--- config.mk ---
export PLATFORM = asap7
export DESIGN_NAME = fifo_rd_drain
export DESIGN_NICKNAME = d
export VERILOG_FILES = /design/src/rtl/fifo_rd_drain.sv
export SDC_FILE = /design/constraint.sdc
export NUM_CORES = 1
export LEC_CHECK = 0
export ABC_AREA = 1
export BUFFER_PORTS_ARGS = -buffer_cell BUFx2_ASAP7_75t_R
export CORE_MARGIN = 1
export CORE_UTILIZATION = 50
export CORNER = BC
export CTS_CLUSTER_SIZE = 24
export DETAILED_ROUTE_END_ITERATION = 6
export HOLD_SLACK_MARGIN = 8.0
export PLACE_DENSITY = 0.73
export SLEW_MARGIN = 0
export SYNTH_ARGS = -nofsm -noshare
export SYNTH_HDL_FRONTEND = slang
export SYNTH_SLANG_ARGS = --single-unit
--- constraint.sdc ---
# times in ps, capacitances in fF
create_clock -name rclk -period 520 [get_ports rclk]
set_clock_uncertainty 5 [all_clocks]
set_input_delay 0 -clock rclk [delete_from_list [all_inputs] [get_ports rclk]]
set_output_delay 0 -clock rclk [all_outputs]
set_load 1 [all_outputs]
--- src/rtl/fifo_rd_drain.sv ---
// rtl/fifo_rd_drain.sv - read-side burst drain engine with 2-entry output buffer
//
// Pulls words from a show-ahead dual-clock FIFO read port in bursts of up to
// BURST_LEN words and presents them on a valid/ready stream. A partially
// filled FIFO (aempty high) is drained after TIMEOUT cycles of waiting.

module fifo_rd_drain #(
  parameter int DW        = 8,
  parameter int BURST_LEN = 4,
  parameter int TIMEOUT   = 16,
  parameter int CNT_W     = 16
) (
  input  logic                           rclk,
  input  logic                           rrst_n,
  input  logic                           enable,
  input  logic                           rempty,
  input  logic                           aempty,
  input  logic [DW-1:0]                  rdata,
  output logic                           rinc,
  output logic                           m_valid,
  output logic [DW-1:0]                  m_data,
  input  logic                           m_ready,
  output logic                           busy,
  output logic                           burst_done,
  output logic [$clog2(BURST_LEN+1)-1:0] burst_words,
  output logic [CNT_W-1:0]               drained_cnt
);

  localparam int BW_W = $clog2(BURST_LEN + 1);
  localparam int TW   = $clog2(TIMEOUT) + 1;

  localparam logic [BW_W-1:0] BL      = BW_W'(BURST_LEN);
  localparam logic [TW-1:0]   TO_LAST = TW'(TIMEOUT - 1);

  localparam logic [1:0] ST_IDLE  = 2'd0;
  localparam logic [1:0] ST_ARM   = 2'd1;
  localparam logic [1:0] ST_BURST = 2'd2;
  localparam logic [1:0] ST_DONE  = 2'd3;

  logic [1:0]       state_q, state_d;
  logic [BW_W-1:0]  bw_cnt_q, bw_cnt_d;
  logic [TW-1:0]    timer_q, timer_d;
  logic [BW_W-1:0]  bwords_q, bwords_d;
  logic [CNT_W-1:0] drained_q, drained_d;

  logic [DW-1:0]    buf0_q, buf0_d;
  logic [DW-1:0]    buf1_q, buf1_d;
  logic [1:0]       buf_cnt_q, buf_cnt_d;

  logic             push;
  logic             pop;

  // Read strobe: only while bursting, with room in the buffer and burst quota
  // left. Held low during reset so a mid-burst reset cannot pop a word that
  // would then be discarded.
  assign rinc = rrst_n && (state_q == ST_BURST) && !rempty &&
                (buf_cnt_q != 2'd2) && (bw_cnt_q < BL);

  assign push = rinc;
  assign pop  = m_valid && m_ready;

  assign m_valid     = (buf_cnt_q != 2'd0);
  assign m_data      = buf0_q;
  assign busy        = (state_q != ST_IDLE);
  assign burst_done  = (state_q == ST_DONE);
  assign burst_words = bwords_q;
  assign drained_cnt = drained_q;

  // Burst sequencing: wait for data, arm the timeout when nearly empty, burst, report.
  always_comb begin
    state_d  = state_q;
    bw_cnt_d = bw_cnt_q;
    timer_d  = timer_q;
    bwords_d = bwords_q;
    case (state_q)
      ST_IDLE: begin
        bw_cnt_d = '0;
        timer_d  = '0;
        if (enable && !rempty && !aempty) begin
          state_d = ST_BURST;
        end else if (enable && !rempty) begin
          state_d = ST_ARM;
        end
      end
      ST_ARM: begin
        timer_d = timer_q + TW'(1);
        if (!enable || rempty) begin
          state_d = ST_IDLE;
        end else if (!aempty || (timer_q == TO_LAST)) begin
          state_d = ST_BURST;
        end
      end
      ST_BURST: begin
        // enable is deliberately ignored here so a started burst always completes.
        bw_cnt_d = bw_cnt_q + BW_W'(rinc);
        if (bw_cnt_d == BL) begin
          state_d  = ST_DONE;
          bwords_d = bw_cnt_d;
        end else if (rempty && (bw_cnt_q != '0)) begin
          state_d  = ST_DONE;
          bwords_d = bw_cnt_q;
        end
      end
      ST_DONE: begin
        state_d = ST_IDLE;
      end
      default: begin
        state_d = ST_IDLE;
      end
    endcase
  end

  // Two-entry output buffer: head in buf0, simultaneous push/pop keeps one word flowing per cycle.
  always_comb begin
    buf0_d    = buf0_q;
    buf1_d    = buf1_q;
    buf_cnt_d = buf_cnt_q;
    case ({push, pop})
      2'b10: begin
        if (buf_cnt_q == 2'd0) begin
          buf0_d = rdata;
        end else begin
          buf1_d = rdata;
        end
        buf_cnt_d = buf_cnt_q + 2'd1;
      end
      2'b01: begin
        buf0_d    = buf1_q;
        buf_cnt_d = buf_cnt_q - 2'd1;
      end
      2'b11: begin
        // push requires buf_cnt<2 and pop requires buf_cnt>0, so buf_cnt is 1 here.
        buf0_d = rdata;
      end
      default: begin
        buf_cnt_d = buf_cnt_q;
      end
    endcase
  end

  // Transfer counter, wraps naturally at 2^CNT_W.
  always_comb begin
    drained_d = drained_q + CNT_W'(pop);
  end

  // State and datapath registers with synchronous active-low reset.
  always_ff @(posedge rclk) begin
    if (!rrst_n) begin
      state_q   <= ST_IDLE;
      bw_cnt_q  <= '0;
      timer_q   <= '0;
      bwords_q  <= '0;
      drained_q <= '0;
      buf0_q    <= '0;
      buf1_q    <= '0;
      buf_cnt_q <= 2'd0;
    end else begin
      state_q   <= state_d;
      bw_cnt_q  <= bw_cnt_d;
      timer_q   <= timer_d;
      bwords_q  <= bwords_d;
      drained_q <= drained_d;
      buf0_q    <= buf0_d;
      buf1_q    <= buf1_d;
      buf_cnt_q <= buf_cnt_d;
    end
  end

endmodule

==> results of run 1 <==
## cells in the mapped netlist (3+ instances only)
library cell / n
AND2x2_ASAP7_75t_R: 22
AND3x1_ASAP7_75t_R: 12
AO21x1_ASAP7_75t_R: 38
AOI21x1_ASAP7_75t_R: 21
BUFx2_ASAP7_75t_R: 4
DFFHQNx1_ASAP7_75t_R: 47
INVx1_ASAP7_75t_R: 49
NAND2x1_ASAP7_75t_R: 14
NAND2x2_ASAP7_75t_R: 3
NOR2x1_ASAP7_75t_R: 38
NOR2x2_ASAP7_75t_R: 7
OA211x2_ASAP7_75t_R: 3
OA21x2_ASAP7_75t_R: 10
OAI21x1_ASAP7_75t_R: 7
## metal layers
metal | GRT usage [%] | wire (um)
M6 | 0 | 0
M3 | 13.6 | 281
M4 | 2.37 | 42
M2 | 15.6 | 244
M5 | 2.92 | 30
M7 | 0 | 0
## report_power, final
group | switching (W) | internal, W | leakage, nW
Combinational | 0.0000557 | 0.0000480 | 18.7
Clock | 0.0000453 | 0.0000479 | 0.848
Sequential | 0.0000107 | 0.000155 | 7.74
Total | 0.000112 | 0.000251 | 27.3
## stage by stage
step	cell area, um2	instances	utilization [%]	power (W)
after floorplan	35.3	292	-	0.000247
after global placement	39.4	387	58.1	0.000263
after detailed placement	39.4	387	58.1	0.000264
after CTS	43.9	443	64.8	0.000364
after global routing	43.9	443	64.8	0.000374
final	43.9	443	64.8	0.000362
## cell families (layout without fill, tap and decap cells)
family / Yosys count / after routing / synth area share, %
xor+xnor: 2 / 2 / 0.950
simple gates: 100 / 100 / 27.2
buf+inv: 60 / 151 / 9.05
flops: 47 / 47 / 38.8
compound gates: 83 / 83 / 24.0
## state kept, by name, indices dropped and copies added, names as in the netlist
name         flops
buf_cnt_q        2
timer_q          5
m_data           8
burst_words      3
drained_cnt     16
bw_cnt_q         3
state_q          2
buf1_q           8
## worst max-delay path, delay by kind of cell, from the launching register on
family	cells	cell delay, ps
and+or+nand+nor	7	129
DFF	1	59
buffers and inverters	2	36
AOI/OAI and AO/OA	1	22
## area by class of cell
cell class	instances	area, um2
clock buffers	8	1.04
fillers	374	23.9
inverters	51	2.32
multi-input cells	185	18.4
flip-flops and latches	47	13.7
well taps	60	1.75
repair buffers	92	6.71
## layout by cell type (no fill, tap or decap), types with 10 or more instances in the layout
| cell type | netlist | final |
|---|---|---|
| INVx1_ASAP7_75t_R | 49 | 49 |
| AND3x1_ASAP7_75t_R | 12 | 12 |
| OA21x2_ASAP7_75t_R | 10 | 10 |
| AOI21x1_ASAP7_75t_R | 21 | 21 |
| AO21x1_ASAP7_75t_R | 38 | 38 |
| DFFHQNx1_ASAP7_75t_R | 47 | 47 |
| BUFx2_ASAP7_75t_R | 4 | 97 |
| NOR2x1_ASAP7_75t_R | 38 | 38 |
| NAND2x1_ASAP7_75t_R | 14 | 14 |
| AND2x2_ASAP7_75t_R | 22 | 22 |
## path summary, 6_finish.rpt
path | depth (start not counted) | end
hold reg to reg | 1 | drained_cnt[9]
setup / recovery | 10 | drained_cnt[15]
setup reg to reg | 10 | drained_cnt[15]
hold / removal | 7 | m_data[5]
==> parameters.txt, run 1 <==
Parameter                              Value

Die
  Boundary pin count    45
  Vertical extent of the die    around 10 um
  Core area    67.8 um2
  Area of the die    108 um2
  Row cnt    30
  Die X-Extent    ~10 um
  Starting utilization of the core area    52.1%

Layout
  Number of nets at the end of the flow    396
  Antenna cell count    0
  Fraction of layout cells with a size suffix above 1    about two fifths
  Synthesis-to-finish area growth    24.4%

CTS
  TritonCTS sink count    47
  Quantity of hold-fixing buffers added after cts    48
  Clock slew at reported path FFs    around 32 ps
  H-tree levels    2
  Total of cells resized after clock tree synthesis    0
  Clock latency reported for the late side of the worst-skew pair    41 ps
  CTS tree    built
  Root buf cell    BUFx2_ASAP7_75t_R
  Deepest clock path buffer count    2
  Total clock buffers created by CTS    5
  Post-CTS Setup Bufs    0

Global routing
  Wire length of the first global-routing pass    1010 um
  Overflow left after global routing    0
  Maximum number of pins on one net before global-route repair    25
  Number of global-route vias before repair    2478
  Global-route usage over all layers    7.04%

Timing
  Worst slew margin relative to its limit    48.5%
  Period utilization    51.3%
  Setup tns final    0 ps
  Final critical-path setup slack    ~250 ps
  Final hold violations    0
  Actual slew at the worst max-slew pin    165 ps
  Setup Viol. Count Final    0
  Hold_ws    12.6 ps
  Unrepaired setup endpoints after global routing    false
  Max Transition Viols Final    0
  Min Clock Period, post-route    267 ps
  Maximum frequency from static timing analysis    3.75 GHz

Synthesis
  Yosys cell types    28
  Post-synthesis net count    306
  Share of synthesized area occupied by flip-flops and latches    between 30 and 40%
  Cell type with the largest total area after synthesis    DFFHQNx1_ASAP7_75t_R
  Flip-flop and latch count after synthesis    47
  Mean instance size in the synthesized netlist    0.121 um2
  Area contributors post-synth    DFFHQNx1_ASAP7_75t_R (39%), AO21x1_ASAP7_75t_R (9.4%), NOR2x1_ASAP7_75t_R (9.4%)
  Synth top area share    38.8%
  Prevailing post-synth register cell    DFFHQNx1_ASAP7_75t_R
  Area of the mapped netlist    between 30 and 40 um2
  Instance count of the mapped netlist    between 200 and 300
  Number of warning messages in the yosys log    1
  FFs w/ async S/R, synth    0%

Critical path
  Register-to-register setup slack    253 ps
  CP startpoint    buf_cnt_q[0]
  Critical Path Fanout Max    8
  Worst setup path class    reg -> reg
  Critical path's slowest cell    DFFHQNx1_ASAP7_75t_R
  Crit-path cells    INVx2 -> OAI21x1 -> BUFx2 -> NOR2x2 -> AND3x4 -> AND3x1 -> NAND2x2 -> NOR2x1 -> AND2x2 -> NOR2x2
  Setup crit end kind    register
  Startpoint type of the worst setup path    register
  Critical Path AT    294 ps
  CP dominant cell by count    NOR2x2_ASAP7_75t_R
  Reg-to-reg critical path startpoint    buf_cnt_q[0]
  CP peak stage delay    59 ps
  Required time of the worst setup path    547 ps

Power
  Worst supply voltage drop on vdd    2580 uV
  Leakage component of the power    27.3 nW
  Power Density    8250 mW/mm2

Run status
  Outcome    finished, final reports clean

Routing
  Final antenna-violating net count    0
  First-pass DRT Iterations    3
  Remaining design rule violation count    0
  Total number of vias    2574
  Vias per Instance    approximately 5.8
  Count of routing violations after the opening detailed-route iteration    between 40 and 50
  Total wirelength of the detailed-routed design    between 500 and 600 um
  Average routed wire per standard cell    roughly 1.4 um

Run
  Max Cap Violations    0

Placement
  Placer's final routability congestion estimate    0.508
  Setup slack after placement    around 270 ps
  Buffers added on ports    44
  Final HPWL from detailed placement    around 420 um

Min path
  Hold path startpoint    rdata[5]
  Type of the most critical hold path    in -> reg
No activity file was read; power rests on OpenSTA's default activity.
==> run 2, diff against run 1 <==
- PLACE_DENSITY: 0.73 -> 0.76
- clock period: 520 -> 230 ps (I/O delays scaled with it)
==> parameters.txt, run 2 (same netlist as run 1, synthesis figures left out) <==
Parameter                              Value

Die
  Vertical extent of the die    10.4 um (unchanged)
  Starting utilization of the core area    52.1% (unchanged)
  Die X-Extent    10.4 um (unchanged)
  Core area    67.8 um2 (unchanged)
  Area of the die    108 um2 (unchanged)
  Row cnt    30 (unchanged)
  Boundary pin count    45 (unchanged)

Layout
  Fraction of layout cells with a size suffix above 1    42.2% (was 39.2%)
  Number of nets at the end of the flow    409 (was 396)
  Antenna cell count    0 (unchanged)
  Utilization after layout    66.0% (was 64.8%)
  Most common cell after layout, fill and taps aside    BUFx2_ASAP7_75t_R (unchanged)
  Post-route insts no fill    456 (was 443)
  Commonest cells after routing, fill and taps aside    BUFx2_ASAP7_75t_R (98), INVx1_ASAP7_75t_R (48), DFFHQNx1_ASAP7_75t_R (45) (was BUFx2_ASAP7_75t_R (97), INVx1_ASAP7_75t_R (49), DFFHQNx1_ASAP7_75t_R (47))
  Fill count    380 (was 374)
  Cell area after layout    44.8 um2 (was 43.9 um2)
  Synthesis-to-finish area growth    26.8% (was 24.4%)
  Largest register FFs    16 (unchanged)

Routing
  Average routed wire per standard cell    1.35 um (about the same)
  Total wirelength of the detailed-routed design    617 um (was 599 um)
  First-pass DRT Iterations    3 (unchanged)
  Remaining design rule violation count    0 (unchanged)
  Vias per Instance    5.74 (was 5.81)
  Final antenna-violating net count    0 (unchanged)
  Count of routing violations after the opening detailed-route iteration    34 (was 44)
  Total number of vias    2617 (was 2574)

Timing
  Maximum frequency from static timing analysis    4.51 GHz (was 3.75 GHz)
  Actual slew at the worst max-slew pin    59.0 ps (was 165 ps)
  Worst slew margin relative to its limit    81.6% (was 48.5%)
  Setup Viol. Count Final    0 (unchanged)
  Unrepaired setup endpoints after global routing    false (unchanged)
  Setup tns final    0 ps (unchanged)
  Period utilization    96.3% (was 51.3%)
  Max Transition Viols Final    0 (unchanged)
  Final critical-path setup slack    8.41 ps (was 253 ps)
  Min Clock Period, post-route    222 ps (was 267 ps)
  Final hold violations    0 (unchanged)

CTS
  Clock latency reported for the late side of the worst-skew pair    42 ps (was 41 ps)
  TritonCTS sink count    47 (unchanged)
  CTS tree    built (unchanged)
  Clock slew at reported path FFs    33 ps (was 32 ps)
  H-tree levels    2 (unchanged)
  Total clock buffers created by CTS    5 (unchanged)
  Root buf cell    BUFx2_ASAP7_75t_R (unchanged)
  Deepest clock path buffer count    2 (unchanged)

Critical path
  Setup crit end kind    register (unchanged)
  Critical Path Fanout Max    5 (was 8)
  Total buffers and inverters traversed by the critical path    3 (was 2)
  Crit-path cells    INVx6 -> NOR2x2 -> NAND2x2 -> NOR2x2 -> XOR2x1 -> NOR2x1 -> AOI21x1 -> BUFx3 -> AOI21x1 -> BUFx2 -> AOI21x1 (was INVx2 -> OAI21x1 -> BUFx2 -> NOR2x2 -> AND3x4 -> AND3x1 -> NAND2x2 -> NOR2x1 -> AND2x2 -> NOR2x2)
  Required time of the worst setup path    259 ps (was 547 ps)
  Startpoint type of the worst setup path    register (unchanged)
  CP dominant cell by count    AOI21x1_ASAP7_75t_R (was NOR2x2_ASAP7_75t_R)
  Worst setup path class    reg -> reg (unchanged)
  Critical path's slowest cell    DFFHQNx2_ASAP7_75t_R (was DFFHQNx1_ASAP7_75t_R)
  Critical Path AT    251 ps (was 294 ps)
  CP peak stage delay    54 ps (was 59 ps)
  Kind of cell adding the most delay to the critical path    simple AND/OR/NAND/NOR gates (unchanged)

Placement
  Final HPWL from detailed placement    440 um (was 419 um)
  Placer's final routability congestion estimate    0.499 (was 0.508)
  Cell count after placement    397 (was 387)
  Buffers added on ports    44 (unchanged)
  Setup slack after placement    4.98 ps (was 267 ps)
  Post-detailed-placement cell area    40.4 um2 (was 39.4 um2)

Power
  Power Density    17100 mW/mm2 (was 8250 mW/mm2)
  Worst supply voltage drop on vdd    4740 uV (was 2580 uV)
  Leakage component of the power    28.6 nW (was 27.3 nW)

Global routing
  Overflow left after global routing    0 (unchanged)
  Maximum number of pins on one net before global-route repair    24 (was 25)
  Global-route usage over all layers    7.18% (was 7.04%)
  Wire length of the first global-routing pass    1050 um (was 1010 um)
  Number of global-route vias before repair    2475 (was 2478)

Run status
  Outcome    finished, final reports clean (unchanged)

Run
  Max Cap Violations    0 (unchanged)

Min path
  Type of the most critical hold path    in -> reg (unchanged)
## run 2: changes by cell type in the layout (fill, tap and decap cells not counted), sizes merged
cell	before	now
BUF	100	111
INV	51	53
## run 2: layer usage
metal	share of wire, %	GRT usage, %	wire, um	up-vias
M7	0	0	0	-
M6	0	0	0	0
M5	4.7	2.77	29	0
M4	6.5	1.92	40	27
M3	47	14.0	287	115
M2	42	16.3	259	1348
M1	-	-	-	1127
## run 2: per-stage QoR
stage	hold WS, ps	power, W
global placement	23.3	0.000608
finish	11.3	0.000767
detailed placement	23.0	0.000610
CTS	10.7	0.000769
global route	13.2	0.000790
floorplan	-2.17	0.000559
## run 2: power breakdown
| part | total, W | switching [W] | internal [W] | leakage (nW) |
|---|---|---|---|---|
| Clock | 0.000142 | 0.000102 | 0.0000403 | 0.359 |
| Combinational | 0.000255 | 0.000137 | 0.000118 | 20.4 |
| Sequential | 0.000369 | 0.0000185 | 0.000351 | 7.82 |
## run 2: final timing paths
check | start | end | slack (ps) | cells after the start
setup / recovery | state_q[0] | state_q[1] | 8 | 11
hold / removal | m_ready | drained_cnt[0] | 11 | 7
setup reg to reg | state_q[0] | state_q[1] | 8 | 11
hold reg to reg | drained_cnt[7] | drained_cnt[7] | 36 | 1
## run 2: timing repair
action                     in CTS  in global routing
hold buffers                   48                  0
gates resized for setup         0                  3
setup buffers                   0                  3
hold endpoints to repair       38                  0
setup endpoints to repair       0                  4
## run 2: cell type report
class                   count  area (um2)  area share [%]
flip-flops and latches     47        13.7            30.7
clock buffers               6       0.437           0.977
multi-input cells         185        18.4            41.1
well taps                  60        1.75            3.91
repair buffers            105        7.96            17.8
inverters                  51        2.33            5.21
clock inverters             2       0.146           0.326
## run 2: worst min-delay path: stages
cell,delay [ps]
BUFx2_ASAP7_75t_R,10
BUFx2_ASAP7_75t_R,11
BUFx2_ASAP7_75t_R,12
OAI21x1_ASAP7_75t_R,7
NOR2x2_ASAP7_75t_R,9
BUFx2_ASAP7_75t_R,15
NOR2x1_ASAP7_75t_R,7
